<file path="config.mk">
export PLATFORM = asap7
export DESIGN_NAME = bfloat_align
export DESIGN_NICKNAME = d
export VERILOG_FILES = /design/src/rtl/bfloat_pkg.sv /design/src/rtl/bfloat_align_shift.sv /design/src/rtl/bfloat_align.sv
export SDC_FILE = /design/constraint.sdc
export NUM_CORES = 1
export LEC_CHECK = 0
export BUFFER_PORTS_ARGS = -buffer_cell BUFx4_ASAP7_75t_R
export CORE_AREA = 1 1 14.5 14.7
export CORNER = BC
export CTS_BUF_LIST = BUFx4_ASAP7_75t_R BUFx8_ASAP7_75t_R
export DETAILED_ROUTE_END_ITERATION = 12
export DIE_AREA = 0 0 15.5 15.7
export GPL_ROUTABILITY_DRIVEN = 0
export PLACE_DENSITY = 0.65
export SLEW_MARGIN = 20
export SYNTH_ARGS = -nofsm -noshare
export SYNTH_HDL_FRONTEND = slang
export SYNTH_HIERARCHICAL = 1
export SYNTH_MINIMUM_KEEP_SIZE = 0
export SYNTH_SLANG_ARGS = --single-unit
</file>
<file path="constraint.sdc">
# times in ps, capacitances in fF
create_clock -name clk -period 273 [get_ports clk]
set_input_delay 27.3 -clock clk [delete_from_list [all_inputs] [get_ports clk]]
set_output_delay 27.3 -clock clk [all_outputs]
set_load 0.5 [all_outputs]
</file>
<file path="src/rtl/bfloat_pkg.sv">
// Shared bfloat16 types and constants for the add/sub alignment datapath.
package bfloat_pkg;

    localparam logic [15:0] BF_QNAN    = 16'h7FC0;
    localparam logic [7:0]  BF_EXP_MAX = 8'hFF;
    localparam int unsigned MAN_W      = 11;

    typedef struct packed {
        logic       sign;
        logic [7:0] exp;
        logic [6:0] frac;
    } bf16_t;

    // Stage-1 register contents: classified, swapped operands.
    typedef struct packed {
        logic        res_sign;
        logic [7:0]  exp_l;
        logic        hid_l;
        logic [6:0]  frac_l;
        logic        hid_s;
        logic [6:0]  frac_s;
        logic [7:0]  diff;
        logic        eff_sub;
        logic        special;
        logic [15:0] spec_res;
    } s1_t;

    // Stage-2 register contents: exactly what leaves the block.
    typedef struct packed {
        logic             res_sign;
        logic [7:0]       exp_l;
        logic [MAN_W-1:0] man_l;
        logic [MAN_W-1:0] man_s;
        logic             eff_sub;
        logic             special;
        logic [15:0]      spec_res;
    } s2_t;

endpackage

</file>
<file path="src/rtl/bfloat_align_shift.sv">
// Right shifter that folds every bit shifted out into the result LSB (sticky).
module bfloat_align_shift
    import bfloat_pkg::*;
(
    input  logic [MAN_W-1:0] in,
    input  logic [7:0]       sh,
    output logic [MAN_W-1:0] out
);

    logic [MAN_W-1:0] shifted;
    logic [MAN_W-1:0] lost_mask;
    logic             lost;

    always_comb begin
        shifted   = in >> sh;
        lost_mask = (sh >= 8'(MAN_W)) ? '1 : ((MAN_W'(1) << sh) - MAN_W'(1));
        lost      = |(in & lost_mask);
        out       = {shifted[MAN_W-1:1], shifted[0] | lost};
    end

endmodule

</file>
<file path="src/rtl/bfloat_align.sv">
// bfloat16 add/sub alignment: stage 1 classifies and swaps, stage 2 shifts the
// smaller significand with sticky. Two-entry elastic pipeline, full throughput.
module bfloat_align
    import bfloat_pkg::*;
(
    input  logic             clk,
    input  logic             rst_n,
    input  logic             in_valid,
    output logic             in_ready,
    input  logic [15:0]      a,
    input  logic [15:0]      b,
    input  logic             op,
    output logic             out_valid,
    input  logic             out_ready,
    output logic             res_sign,
    output logic [7:0]       exp_l,
    output logic [MAN_W-1:0] man_l,
    output logic [MAN_W-1:0] man_s,
    output logic             eff_sub,
    output logic             special,
    output logic [15:0]      spec_res
);

    s1_t  s1_d, s1_q;
    s2_t  s2_d, s2_q;
    logic s1_valid_q, out_valid_q;
    logic s1_adv, s2_adv;

    assign s2_adv   = ~out_valid_q | out_ready;
    assign s1_adv   = ~s1_valid_q | s2_adv;
    assign in_ready = s1_adv;

    // Operand b carries its effective sign from here on.
    bf16_t        op_a, op_b;
    logic         a_zero, b_zero, a_nan, b_nan, a_inf, b_inf, eff_c, swap;
    logic [6:0]   frac_a, frac_b;
    logic [14:0]  mag_a, mag_b;

    always_comb begin
        op_a   = a;
        op_b   = {b[15] ^ op, b[14:0]};
        eff_c  = op_a.sign ^ op_b.sign;
        a_zero = (op_a.exp == 8'd0);
        b_zero = (op_b.exp == 8'd0);
        frac_a = a_zero ? 7'd0 : op_a.frac;
        frac_b = b_zero ? 7'd0 : op_b.frac;
        a_nan  = (op_a.exp == BF_EXP_MAX) && (op_a.frac != 7'd0);
        b_nan  = (op_b.exp == BF_EXP_MAX) && (op_b.frac != 7'd0);
        a_inf  = (op_a.exp == BF_EXP_MAX) && (op_a.frac == 7'd0);
        b_inf  = (op_b.exp == BF_EXP_MAX) && (op_b.frac == 7'd0);
        mag_a  = {op_a.exp, frac_a};
        mag_b  = {op_b.exp, frac_b};
        swap   = mag_b > mag_a;
    end

    always_comb begin
        s1_d         = '0;
        s1_d.eff_sub = eff_c;
        if (a_nan || b_nan || (a_inf && b_inf && eff_c)) begin
            s1_d.special  = 1'b1;
            s1_d.spec_res = BF_QNAN;
        end else if (a_inf) begin
            s1_d.special  = 1'b1;
            s1_d.spec_res = {op_a.sign, BF_EXP_MAX, 7'd0};
        end else if (b_inf) begin
            s1_d.special  = 1'b1;
            s1_d.spec_res = {op_b.sign, BF_EXP_MAX, 7'd0};
        end else if (a_zero && b_zero) begin
            s1_d.special  = 1'b1;
            s1_d.spec_res = {op_a.sign & op_b.sign, 15'd0};
        end else if (eff_c && (mag_a == mag_b)) begin
            s1_d.special  = 1'b1;
            s1_d.spec_res = 16'h0000;
        end else if (swap) begin
            s1_d.res_sign = op_b.sign;
            s1_d.exp_l    = op_b.exp;
            s1_d.hid_l    = ~b_zero;
            s1_d.frac_l   = frac_b;
            s1_d.hid_s    = ~a_zero;
            s1_d.frac_s   = frac_a;
            s1_d.diff     = op_b.exp - op_a.exp;
        end else begin
            s1_d.res_sign = op_a.sign;
            s1_d.exp_l    = op_a.exp;
            s1_d.hid_l    = ~a_zero;
            s1_d.frac_l   = frac_a;
            s1_d.hid_s    = ~b_zero;
            s1_d.frac_s   = frac_b;
            s1_d.diff     = op_a.exp - op_b.exp;
        end
    end

    logic [MAN_W-1:0] man_s_sh;

    bfloat_align_shift u_shift (
        .in  ({s1_q.hid_s, s1_q.frac_s, 3'b000}),
        .sh  (s1_q.diff),
        .out (man_s_sh)
    );

    always_comb begin
        s2_d          = '0;
        s2_d.res_sign = s1_q.res_sign;
        s2_d.exp_l    = s1_q.exp_l;
        s2_d.man_l    = {s1_q.hid_l, s1_q.frac_l, 3'b000};
        s2_d.man_s    = man_s_sh;
        s2_d.eff_sub  = s1_q.eff_sub;
        s2_d.special  = s1_q.special;
        s2_d.spec_res = s1_q.spec_res;
    end

    always_ff @(posedge clk) begin
        if (!rst_n) begin
            s1_valid_q  <= 1'b0;
            out_valid_q <= 1'b0;
            s1_q        <= '0;
            s2_q        <= '0;
        end else begin
            if (s1_adv) begin
                s1_valid_q <= in_valid;
                if (in_valid) begin
                    s1_q <= s1_d;
                end
            end
            if (s2_adv) begin
                out_valid_q <= s1_valid_q;
                if (s1_valid_q) begin
                    s2_q <= s2_d;
                end
            end
        end
    end

    assign out_valid = out_valid_q;
    assign res_sign  = s2_q.res_sign;
    assign exp_l     = s2_q.exp_l;
    assign man_l     = s2_q.man_l;
    assign man_s     = s2_q.man_s;
    assign eff_sub   = s2_q.eff_sub;
    assign special   = s2_q.special;
    assign spec_res  = s2_q.spec_res;

endmodule

</file>
==> flow_summary.toml, run 1 <==
[timing]
slew_viol_final = 0
fin_crit_sh_pct = 93.7
fin_setup_tns_ps = 0
hold_violations = 0
setup_viol = 0
tightest_slew_ps = 92.4
clock_skew_ps = 2.37
final.min_clock_period_ps = 256
slew_headroom_pct = 71.1
rsz0062_at_grt = "no"
fmax_ghz = 3.91

[setup_path]
crit_family = "simple AND/OR/NAND/NOR gates"
path_class = "flip-flop to flip-flop"
required_ps = 319
end_kind = "flip-flop"
path_buf_inv = 2
critPathSlowestCell = "DFFHQNx1"
path_cells = "INVx1, INVx2, OA21x2, OR4x1, AO32x1, OR5x1, OR3x1, OA211x2"
crit_path_max_incr_delay_ps = 42
arrival_ps = 302
cp_max_fo = 13
cp-start-kind = "flip-flop"

[route]
vias = 6157
drt-wirelength-per-cell_um = 1.94
wl_m3_um = 790
vias_per_cell = 7.21
first_pass_iters = 4
detail-route-antenna-nets = 0
dr_wl_m4_um = 139
drc = 0
drt_iter0_markers = 187
m2Wirelength_um = 676
routed_wl_um = 1650

[clock_tree]
path_clk_slew_ps = 17
ctsResizeCount = 0
ctsHoldBuffers = 0
htreeDepth = 3
cts_inserted_buffers = 9
cts_setup_buffers = 0
cts_root_buffer = "BUFx4"
cts_tree = "done"
clk_path_buf_depth = 2
numClockSinks = 73
insertion_delay_ps = 46

[placement]
portBuffers = 78
dp_hpwl_um = 1350

[logic_synthesis]
yosysTopAreaCell = "DFFHQNx1"
avgSynthCellArea_um2 = 0.118
yosysMostFrequentCell = "INVx1"
ys_top_cells_by_area = "DFFHQNx1, OA211x2, OR3x1, INVx1, OA21x2"
synth_top_area_share_pct = 28.3
synth-main-ff-cell = "DFFHQNx1"
ys_types = 43
synthesis.area_um2 = 75.2
synth_warnings = 33
synth-async-reset-ratio_pct = 0
yosysSeqAreaShare_pct = 28.3
netlist_top_cells_count = "INVx1, DFFHQNx1, OR3x1, BUFx2, OA211x2"
netlist_instances = 639
ys_seq_elements = 73

[grt]
grt_usage_pct = 8.22
overflow = 0
grt_pass1_vias = 5639
grt_start_max_net_pins = 57
grt_pass1_wl_um = 2670

[power]
power.density_nw_per_um2 = 13100
ir_worst_vdd_mv = 4.05
p_leak_nw = 57.6
total_power_mw = 1.17

[final_layout]
utilization_pct = 49.3
seqCellArea_um2 = 21.3
antennaDiodeCount = 0
fillers = 1010
multi_input_area_um2 = 44.8
drive_gt1_share_pct = 41.6
layout.nets = 788
area_growth_pct = 19.0

[floorplan]
floorplan.rows = 50
dieArea_um2 = 243
initial_utilization_pct = 41.5
core_area_um2 = 182
die_x_um = 15.5
dieHeight_um = 15.7
num_io_pins = 88

[hold_path]
hold_path.class = "input port to flip-flop"

[run]
cap_violations = 0

[outcome]
status = "complete, no violations"
[path summary, 6_finish.rpt]
kind	start	to	slack, ps	cells after the start
max reg2reg	s1_q[18]$_SDFFE_PN0P_	man_s[0]$_SDFFE_PN0P_	17	8
min	in_valid	s1_valid_q$_SDFFE_PN0P_	3	2
min reg2reg	s1_q[34]$_SDFFE_PN0P_	s1_q[34]$_SDFFE_PN0P_	37	1
max	s1_q[18]$_SDFFE_PN0P_	man_s[0]$_SDFFE_PN0P_	17	8
[layout make-up]
type	count	share of cell area, %
sequential	73	23.8
tap	100	3.26
inverter	87	4.28
clock inverter	5	0.407
multi-input combinational	414	50.0
timing repair buffer	146	16.1
tie	18	0.879
clock buffer	11	1.33
[placed cells by master (no fill, tap or decap), types with 4 or more instances in the layout]
| master | instances |
|---|---|
| BUFx4 | 88 |
| INVx1 | 85 |
| DFFHQNx1 | 73 |
| BUFx3 | 60 |
| OR3x1 | 51 |
| OA211x2 | 43 |
| AO21x1 | 37 |
| OA21x2 | 34 |
| AND2x2 | 31 |
| NAND2x1 | 29 |
| AND3x1 | 29 |
| OAI22x1 | 20 |
| AO32x1 | 20 |
| TIELOx1 | 18 |
| OAI21x1 | 14 |
| OR4x1 | 11 |
| OR2x2 | 11 |
| XNOR2x2 | 11 |
| NOR2x1 | 10 |
| AO221x1 | 8 |
| BUFx6f | 8 |
| AND4x1 | 6 |
| OR5x1 | 5 |
| AOI21x1 | 5 |
| AO22x1 | 5 |
| AOI22x1 | 4 |
| MAJx2 | 4 |
| INVx2 | 4 |
[layer usage]
layer	vias to the layer above	global-route usage (%)	part of all wire (%)
M6	0	0	0
M5	2	2.13	2.8
M1	2461	-	-
M3	369	16.2	48
M2	3268	19.5	41
M4	57	1.99	8.4
M7	-	0	0
[stage by stage]
step / instances / worst slack [ps] / hold slack (ps) / instance area (um^2)
finish: 854 / 17.3 / 3.12 / 89.6
global route: 854 / 11.7 / 0.334 / 89.6
CTS: 854 / 19.5 / 1.75 / 89.6
detailed placement: 838 / -22.3 / 36.9 / 88.0
global placement: 838 / -19.8 / 36.8 / 88.0
floorplan: 656 / -19.8 / 32.9 / 76.7
[flip-flops by register name (all words and copies together) (netlist names), 3 cells and up]
register  flops
exp_l         8
man_l         8
man_s        11
s1_q         38
spec_res      3
[report_power, final]
group | total, mW | switching, mW | internal [mW] | leakage, nW
Combinational | 0.455 | 0.217 | 0.238 | 44.6
Clock | 0.256 | 0.143 | 0.112 | 1.16
Sequential | 0.463 | 0.0159 | 0.447 | 11.8
Total | 1.17 | 0.377 | 0.797 | 57.6
[cell families after synthesis]
| logic type | share of synthesized area, % |
|---|---|
| other cells | 0.0581 |
| simple gates | 23.6 |
| xor+xnor | 2.77 |
| flops | 28.3 |
| compound gates | 31.7 |
| buf+inv | 12.3 |
| fa+ha+maj | 1.24 |
Power figures use the tool's default switching activity.
==> run 2: changes to the inputs <==
--- a/config.mk
+++ b/config.mk
@@ -5,14 +5,14 @@
 export SDC_FILE = /design/constraint.sdc
 export NUM_CORES = 1
 export LEC_CHECK = 0
+export ABC_AREA = 1
 export BUFFER_PORTS_ARGS = -buffer_cell BUFx4_ASAP7_75t_R
-export CORE_AREA = 1 1 14.5 14.7
+export CORE_AREA = 1 1 15.5 15.7
 export CORNER = BC
 export CTS_BUF_LIST = BUFx4_ASAP7_75t_R BUFx8_ASAP7_75t_R
 export DETAILED_ROUTE_END_ITERATION = 12
-export DIE_AREA = 0 0 15.5 15.7
+export DIE_AREA = 0 0 16.5 16.7
 export GPL_ROUTABILITY_DRIVEN = 0
-export PLACE_DENSITY = 0.65
 export SLEW_MARGIN = 20
 export SYNTH_ARGS = -nofsm -noshare
 export SYNTH_HDL_FRONTEND = slang
==> run 2 against run 1 <==
Effect of this change: register-to-register slack improved by 15 ps; design area rose by 12%; via count fell by 0.15%; utilization fell by 1.9 points; first-iteration DRC count fell by 37%; global-route usage fell by 0.76 points; die area rose by 13%; critical endpoint is now s1_q[19]$_SDFFE_PN0P_.
==> flow_summary.toml, run 2 <==
[outcome]
status = "complete, no violations"

[grt]
grt_pass1_wl_um = 2710
overflow = 0
use_m2_pct = 20.0
grt_pass1_vias = 5678
m4_usage_pct = 1.96
use_m3_pct = 12.9
top_usage_layer = "M2"
grt_start_max_net_pins = 67
grt_usage_pct = 7.46

[logic_synthesis]
synth_top_area_share_pct = 24.7
yosysSeqAreaShare_pct = 24.7
synth-main-ff-cell = "DFFHQNx1"
ys_types = 37
synth-async-reset-ratio_pct = 0
synthesis.area_um2 = 86.0
avgSynthCellArea_um2 = 0.108
yosysTopAreaCell = "DFFHQNx1"
ys_seq_elements = 73
yosysMostFrequentCell = "NAND2x1"
ys_top_cells_by_area = "DFFHQNx1, NAND2x1, AOI21x1, INVx1, NOR2x1"
netlist_instances = 795
synth_warnings = 33
netlist_top_cells_count = "NAND2x1, INVx1, AOI21x1, DFFHQNx1, NOR2x1"

[route]
drt-wirelength-per-cell_um = 1.63
drt_iter0_markers = 117
routed_wl_um = 1650
vias = 6148
drc = 0
first_pass_iters = 3
detail-route-antenna-nets = 0
vias_per_cell = 6.06

[floorplan]
dieHeight_um = 16.7
floorplan.rows = 54
core_area_um2 = 211
die_x_um = 16.5
dieArea_um2 = 276
num_io_pins = 88
initial_utilization_pct = 40.8

[setup_path]
arrival_ps = 275
cp_max_fo = 19
required_ps = 307
crit_path_max_incr_delay_ps = 46
path_class = "flip-flop to flip-flop"
critPathSlowestCell = "DFFHQNx1"
cpMostUsedCell = "AOI21x1"
path_buf_inv = 1
end_kind = "flip-flop"
cp-start-kind = "flip-flop"
path_cells = "NOR2x1, AND2x2, NOR2x1, OA21x2, OA21x2, NAND2x1, AOI21x1, NAND2x2, BUFx6f, AOI21x1, NAND2x1, AOI21x1"
crit_family = "simple AND/OR/NAND/NOR gates"

[final_layout]
area_growth_pct = 16.5
layout_common_cells = "NAND2x1, INVx1, BUFx4, AOI21x1, DFFHQNx1"
regMostFlops = "s1_q"
final_common_cell = "NAND2x1"
layout.nets = 941
antennaDiodeCount = 0
utilization_pct = 47.5
largest_reg_flops = 38
drive_gt1_share_pct = 27.2
fillers = 1184

[timing]
slew_headroom_pct = 62.2
worst_slack_ps = 32.1
setup_viol = 0
final.min_clock_period_ps = 241
tightest_slew_ps = 121
fin_crit_sh_pct = 88.2
clock_skew_ps = 2.77
slew_viol_final = 0
hold_violations = 0
fmax_ghz = 4.15
rsz0062_at_grt = "no"

[power]
power.density_nw_per_um2 = 11900
ir_worst_vdd_mv = 3.28
p_leak_nw = 62.4

[placement]
dp_hpwl_um = 1360
dp_slack_ps = -1.95
portBuffers = 78

[clock_tree]
htreeDepth = 3
numClockSinks = 73
insertion_delay_ps = 47
cts_tree = "done"
clk_path_buf_depth = 2
cts_inserted_buffers = 9
path_clk_slew_ps = 17
cts_setup_buffers = 0
cts_root_buffer = "BUFx4"

[hold_path]
hold_path.class = "input port to flip-flop"

[run]
cap_violations = 0
run 2: through the flow:
stage	hold WS, ps	TNS [ps]	std cells	area (um^2)	power (mW)
after floorplan	32.4	0	810	86.7	0.862
after global placement	40.6	-0.522	998	98.7	0.967
after detailed placement	41.6	-4.14	998	98.7	0.967
after CTS	7.18	0	1015	100	1.20
after global routing	6.45	0	1015	100	1.23
final	8.26	0	1015	100	1.19
run 2: repair_timing:
| item | CTS | global route |
|---|---|---|
| hold endpoints to repair | 1 | 0 |
| hold buffers | 1 | 0 |
| setup endpoints to repair | 0 | 0 |
| gates resized for setup | 0 | 0 |
run 2: path summary, 6_finish.rpt:
kind | startpoint | endpoint | slack (ps) | cells past startpoint
worst max-delay path | out_valid$_SDFFE_PN0P_ | s1_q[19]$_SDFFE_PN0P_ | 32 | 12
worst min-delay path | out_ready | out_valid$_SDFFE_PN0P_ | 8 | 3
worst max register to register | out_valid$_SDFFE_PN0P_ | s1_q[19]$_SDFFE_PN0P_ | 32 | 12
worst min register to register | s1_q[6]$_SDFFE_PN0P_ | s1_q[6]$_SDFFE_PN0P_ | 41 | 1
run 2: metal layers:
layer	vias up	wire length, um
M2	3222	773
M6	0	0
M7	-	0
M3	227	708
M4	45	125
M5	0	43
M1	2654	-
run 2: final cells by class:
| class | instances | area (um^2) | area share [%] |
|---|---|---|---|
| flip-flops and latches | 73 | 21.3 | 21.3 |
| repair buffers | 126 | 12.6 | 12.6 |
| inverters | 158 | 7.13 | 7.12 |
| clock inverters | 6 | 0.408 | 0.408 |
| clock buffers | 10 | 1.02 | 1.02 |
| tie cells | 16 | 0.700 | 0.699 |
| well taps | 108 | 3.15 | 3.14 |
| multi-input cells | 518 | 53.9 | 53.8 |
run 2: logic make-up after synthesis:
logic type,after synthesis,synth area share (%)
AND/OR/NAND/NOR,298,31.8
buffers and inverters,203,12.6
AO/OA/AOI/OAI,195,26.1
flip-flops,73,24.7
XOR/XNOR,22,4.12
adder cells (fa/ha/maj),3,0.627
other,1,0.0509
run 2: power by group:
| group | switching [mW] | leakage, nW | internal, mW |
|---|---|---|---|
| registers | 0.0145 | 11.8 | 0.443 |
| clock network | 0.146 | 1.02 | 0.0964 |
| logic | 0.279 | 49.5 | 0.214 |
run 2: tightest hold or removal path, stage by stage:
cell and delay, ps:
BUFx4 15, NOR2x1 8, OA21x2 16
==> run 3: changes to the inputs <==
--- a/config.mk
+++ b/config.mk
@@ -6,12 +6,12 @@
 export NUM_CORES = 1
 export LEC_CHECK = 0
 export ABC_AREA = 1
-export BUFFER_PORTS_ARGS = -buffer_cell BUFx4_ASAP7_75t_R
 export CORE_AREA = 1 1 15.5 15.7
 export CORNER = BC
 export CTS_BUF_LIST = BUFx4_ASAP7_75t_R BUFx8_ASAP7_75t_R
 export DETAILED_ROUTE_END_ITERATION = 12
 export DIE_AREA = 0 0 16.5 16.7
+export DONT_BUFFER_PORTS = 1
 export GPL_ROUTABILITY_DRIVEN = 0
 export SLEW_MARGIN = 20
 export SYNTH_ARGS = -nofsm -noshare
==> run 3 against run 2 <==
Effect of this change: design area fell by 7.7%; clock-buffer cell count rose by 2; sequential share of layout area rose by 1.8 points; critical endpoint is now s1_q[44]$_SDFFE_PN0P_; clock power rose by 14%; global-route usage fell by 0.093 points.
==> flow_summary.toml, run 3 (same netlist as run 2, synthesis figures left out) <==
[route]
drc = 0
vias = 5962
first_pass_iters = 3
drt_iter0_markers = 86
detail-route-antenna-nets = 0
drt-wirelength-per-cell_um = 1.76
vias_per_cell = 6.34
routed_wl_um = 1660

[power]
power_frac_comb_pct = 37.4
p_switching_uw = 428
p_leak_nw = 56.1
power_frac_seq_pct = 39.0
pwr-share-clk_pct = 23.6
ir_worst_vdd_mv = 4.04
switching_share_pct = 36.4
power.density_nw_per_um2 = 12700
intPower_uw = 746

[setup_path]
end_kind = "flip-flop"
arrival_ps = 296
path_class = "flip-flop to flip-flop"
required_ps = 308
cp-start-kind = "flip-flop"
cp_max_fo = 15

[clock_tree]
cts_tree = "done"
path_clk_slew_ps = 18
cts_inserted_buffers = 9
htreeDepth = 3
ctsResizeCount = 0
clk_path_buf_depth = 2
cts_root_buffer = "BUFx4"
numClockSinks = 73
insertion_delay_ps = 47

[timing]
rsz0062_at_grt = "no"
clock_skew_ps = 2.58
worst_slack_ps = 12.5
fin_crit_sh_pct = 95.4
fmax_ghz = 3.84
slew_headroom_pct = 70.9
fin_setup_tns_ps = 0
hold_violations = 0
final.min_clock_period_ps = 261
tightest_slew_ps = 93.3
setup_viol = 0
slew_viol_final = 0

[final_layout]
regMostFlops = "s1_q"
layout.nets = 866
multi_input_area_um2 = 53.9
area_growth_pct = 7.51
largest_reg_flops = 38
fillers = 1130
seqCellArea_um2 = 21.3
drive_gt1_share_pct = 20.7
layout_common_cells = "NAND2x1, INVx1, AOI21x1, DFFHQNx1, NOR2x1"
final_common_cell = "NAND2x1"
antennaDiodeCount = 0

[floorplan]
core_area_um2 = 211
initial_utilization_pct = 40.8
dieHeight_um = 16.7
floorplan.rows = 54
num_io_pins = 88
dieArea_um2 = 276
die_x_um = 16.5

[outcome]
status = "complete, no violations"

[run]
cap_violations = 0

[placement]
portBuffers = 0
dp_hpwl_um = 1330
dp_slack_ps = 15.1

[grt]
grt_start_max_net_pins = 67
grt_usage_pct = 7.37
grt_pass1_wl_um = 2660
grt_pass1_vias = 5430
overflow = 0

[hold_path]
hold_path.class = "input port to flip-flop"
run 3: metal layers:
layer | routed length [um] | share of wire (%) | track usage (%) | vias up
M1 | - | - | - | 2503
M2 | 796 | 48 | 20.1 | 3204
M3 | 706 | 43 | 12.7 | 212
M4 | 106 | 6.4 | 1.54 | 43
M5 | 47 | 2.8 | 1.95 | 0
M6 | 0 | 0 | 0 | 0
M7 | 0 | 0 | 0 | -
run 3: final cells by class:
cell class | count | share of cell area, %
multi-input combinational | 518 | 58.2
tap | 108 | 3.41
clock inverter | 4 | 0.347
clock buffer | 12 | 1.48
sequential | 73 | 23.0
inverter | 158 | 7.71
timing repair buffer | 51 | 5.03
tie | 16 | 0.757
run 3: final timing paths:
kind | depth (start not counted) | slack (ps) | end | start
min | 4 | 2 | s1_q[50]$_SDFFE_PN0P_ | a[15]
max | 13 | 12 | s1_q[44]$_SDFFE_PN0P_ | out_valid$_SDFFE_PN0P_
min reg2reg | 1 | 41 | s1_q[6]$_SDFFE_PN0P_ | s1_q[6]$_SDFFE_PN0P_
max reg2reg | 13 | 12 | s1_q[44]$_SDFFE_PN0P_ | out_valid$_SDFFE_PN0P_
run 3: worst max-delay path, cell delays in order (launching register included):
cell      delay (ps)
DFFHQNx1          47
NOR2x1            14
AND2x2            20
NOR2x1            14
OA21x2            18
OA21x2            19
NAND2x1           12
AOI21x1           17
NAND2x2           16
BUFx6f            23
AOI21x1           14
NAND2x1            7
BUFx2             14
AOI21x1            8
run 3: power by group through the flow:
| stage | clock network, mW | logic [mW] | registers [mW] |
|---|---|---|---|
| floorplan | 0 | 0.391 | 0.471 |
| global placement | 0 | 0.429 | 0.472 |
| detailed placement | 0 | 0.429 | 0.472 |
| CTS | 0.281 | 0.440 | 0.458 |
| global route | 0.293 | 0.461 | 0.459 |
| finish | 0.277 | 0.439 | 0.458 |
run 3: through the flow:
step / hold WS, ps / utilization (%) / std cells / area [um^2] / power, mW
after floorplan: 32.4 / - / 810 / 86.7 / 0.862
after global placement: 30.6 / 42.4 / 905 / 89.4 / 0.901
after detailed placement: 31.0 / 42.4 / 905 / 89.4 / 0.901
after CTS: 0.792 / 43.8 / 939 / 92.4 / 1.18
after global routing: 1.14 / 43.8 / 940 / 92.5 / 1.21
final: 2.06 / 43.8 / 940 / 92.5 / 1.17
run 3: what timing repair did:
action,in CTS,in global routing
endpoints found under the hold margin,47,1
hold buffers,18,1
setup buffers,0,0
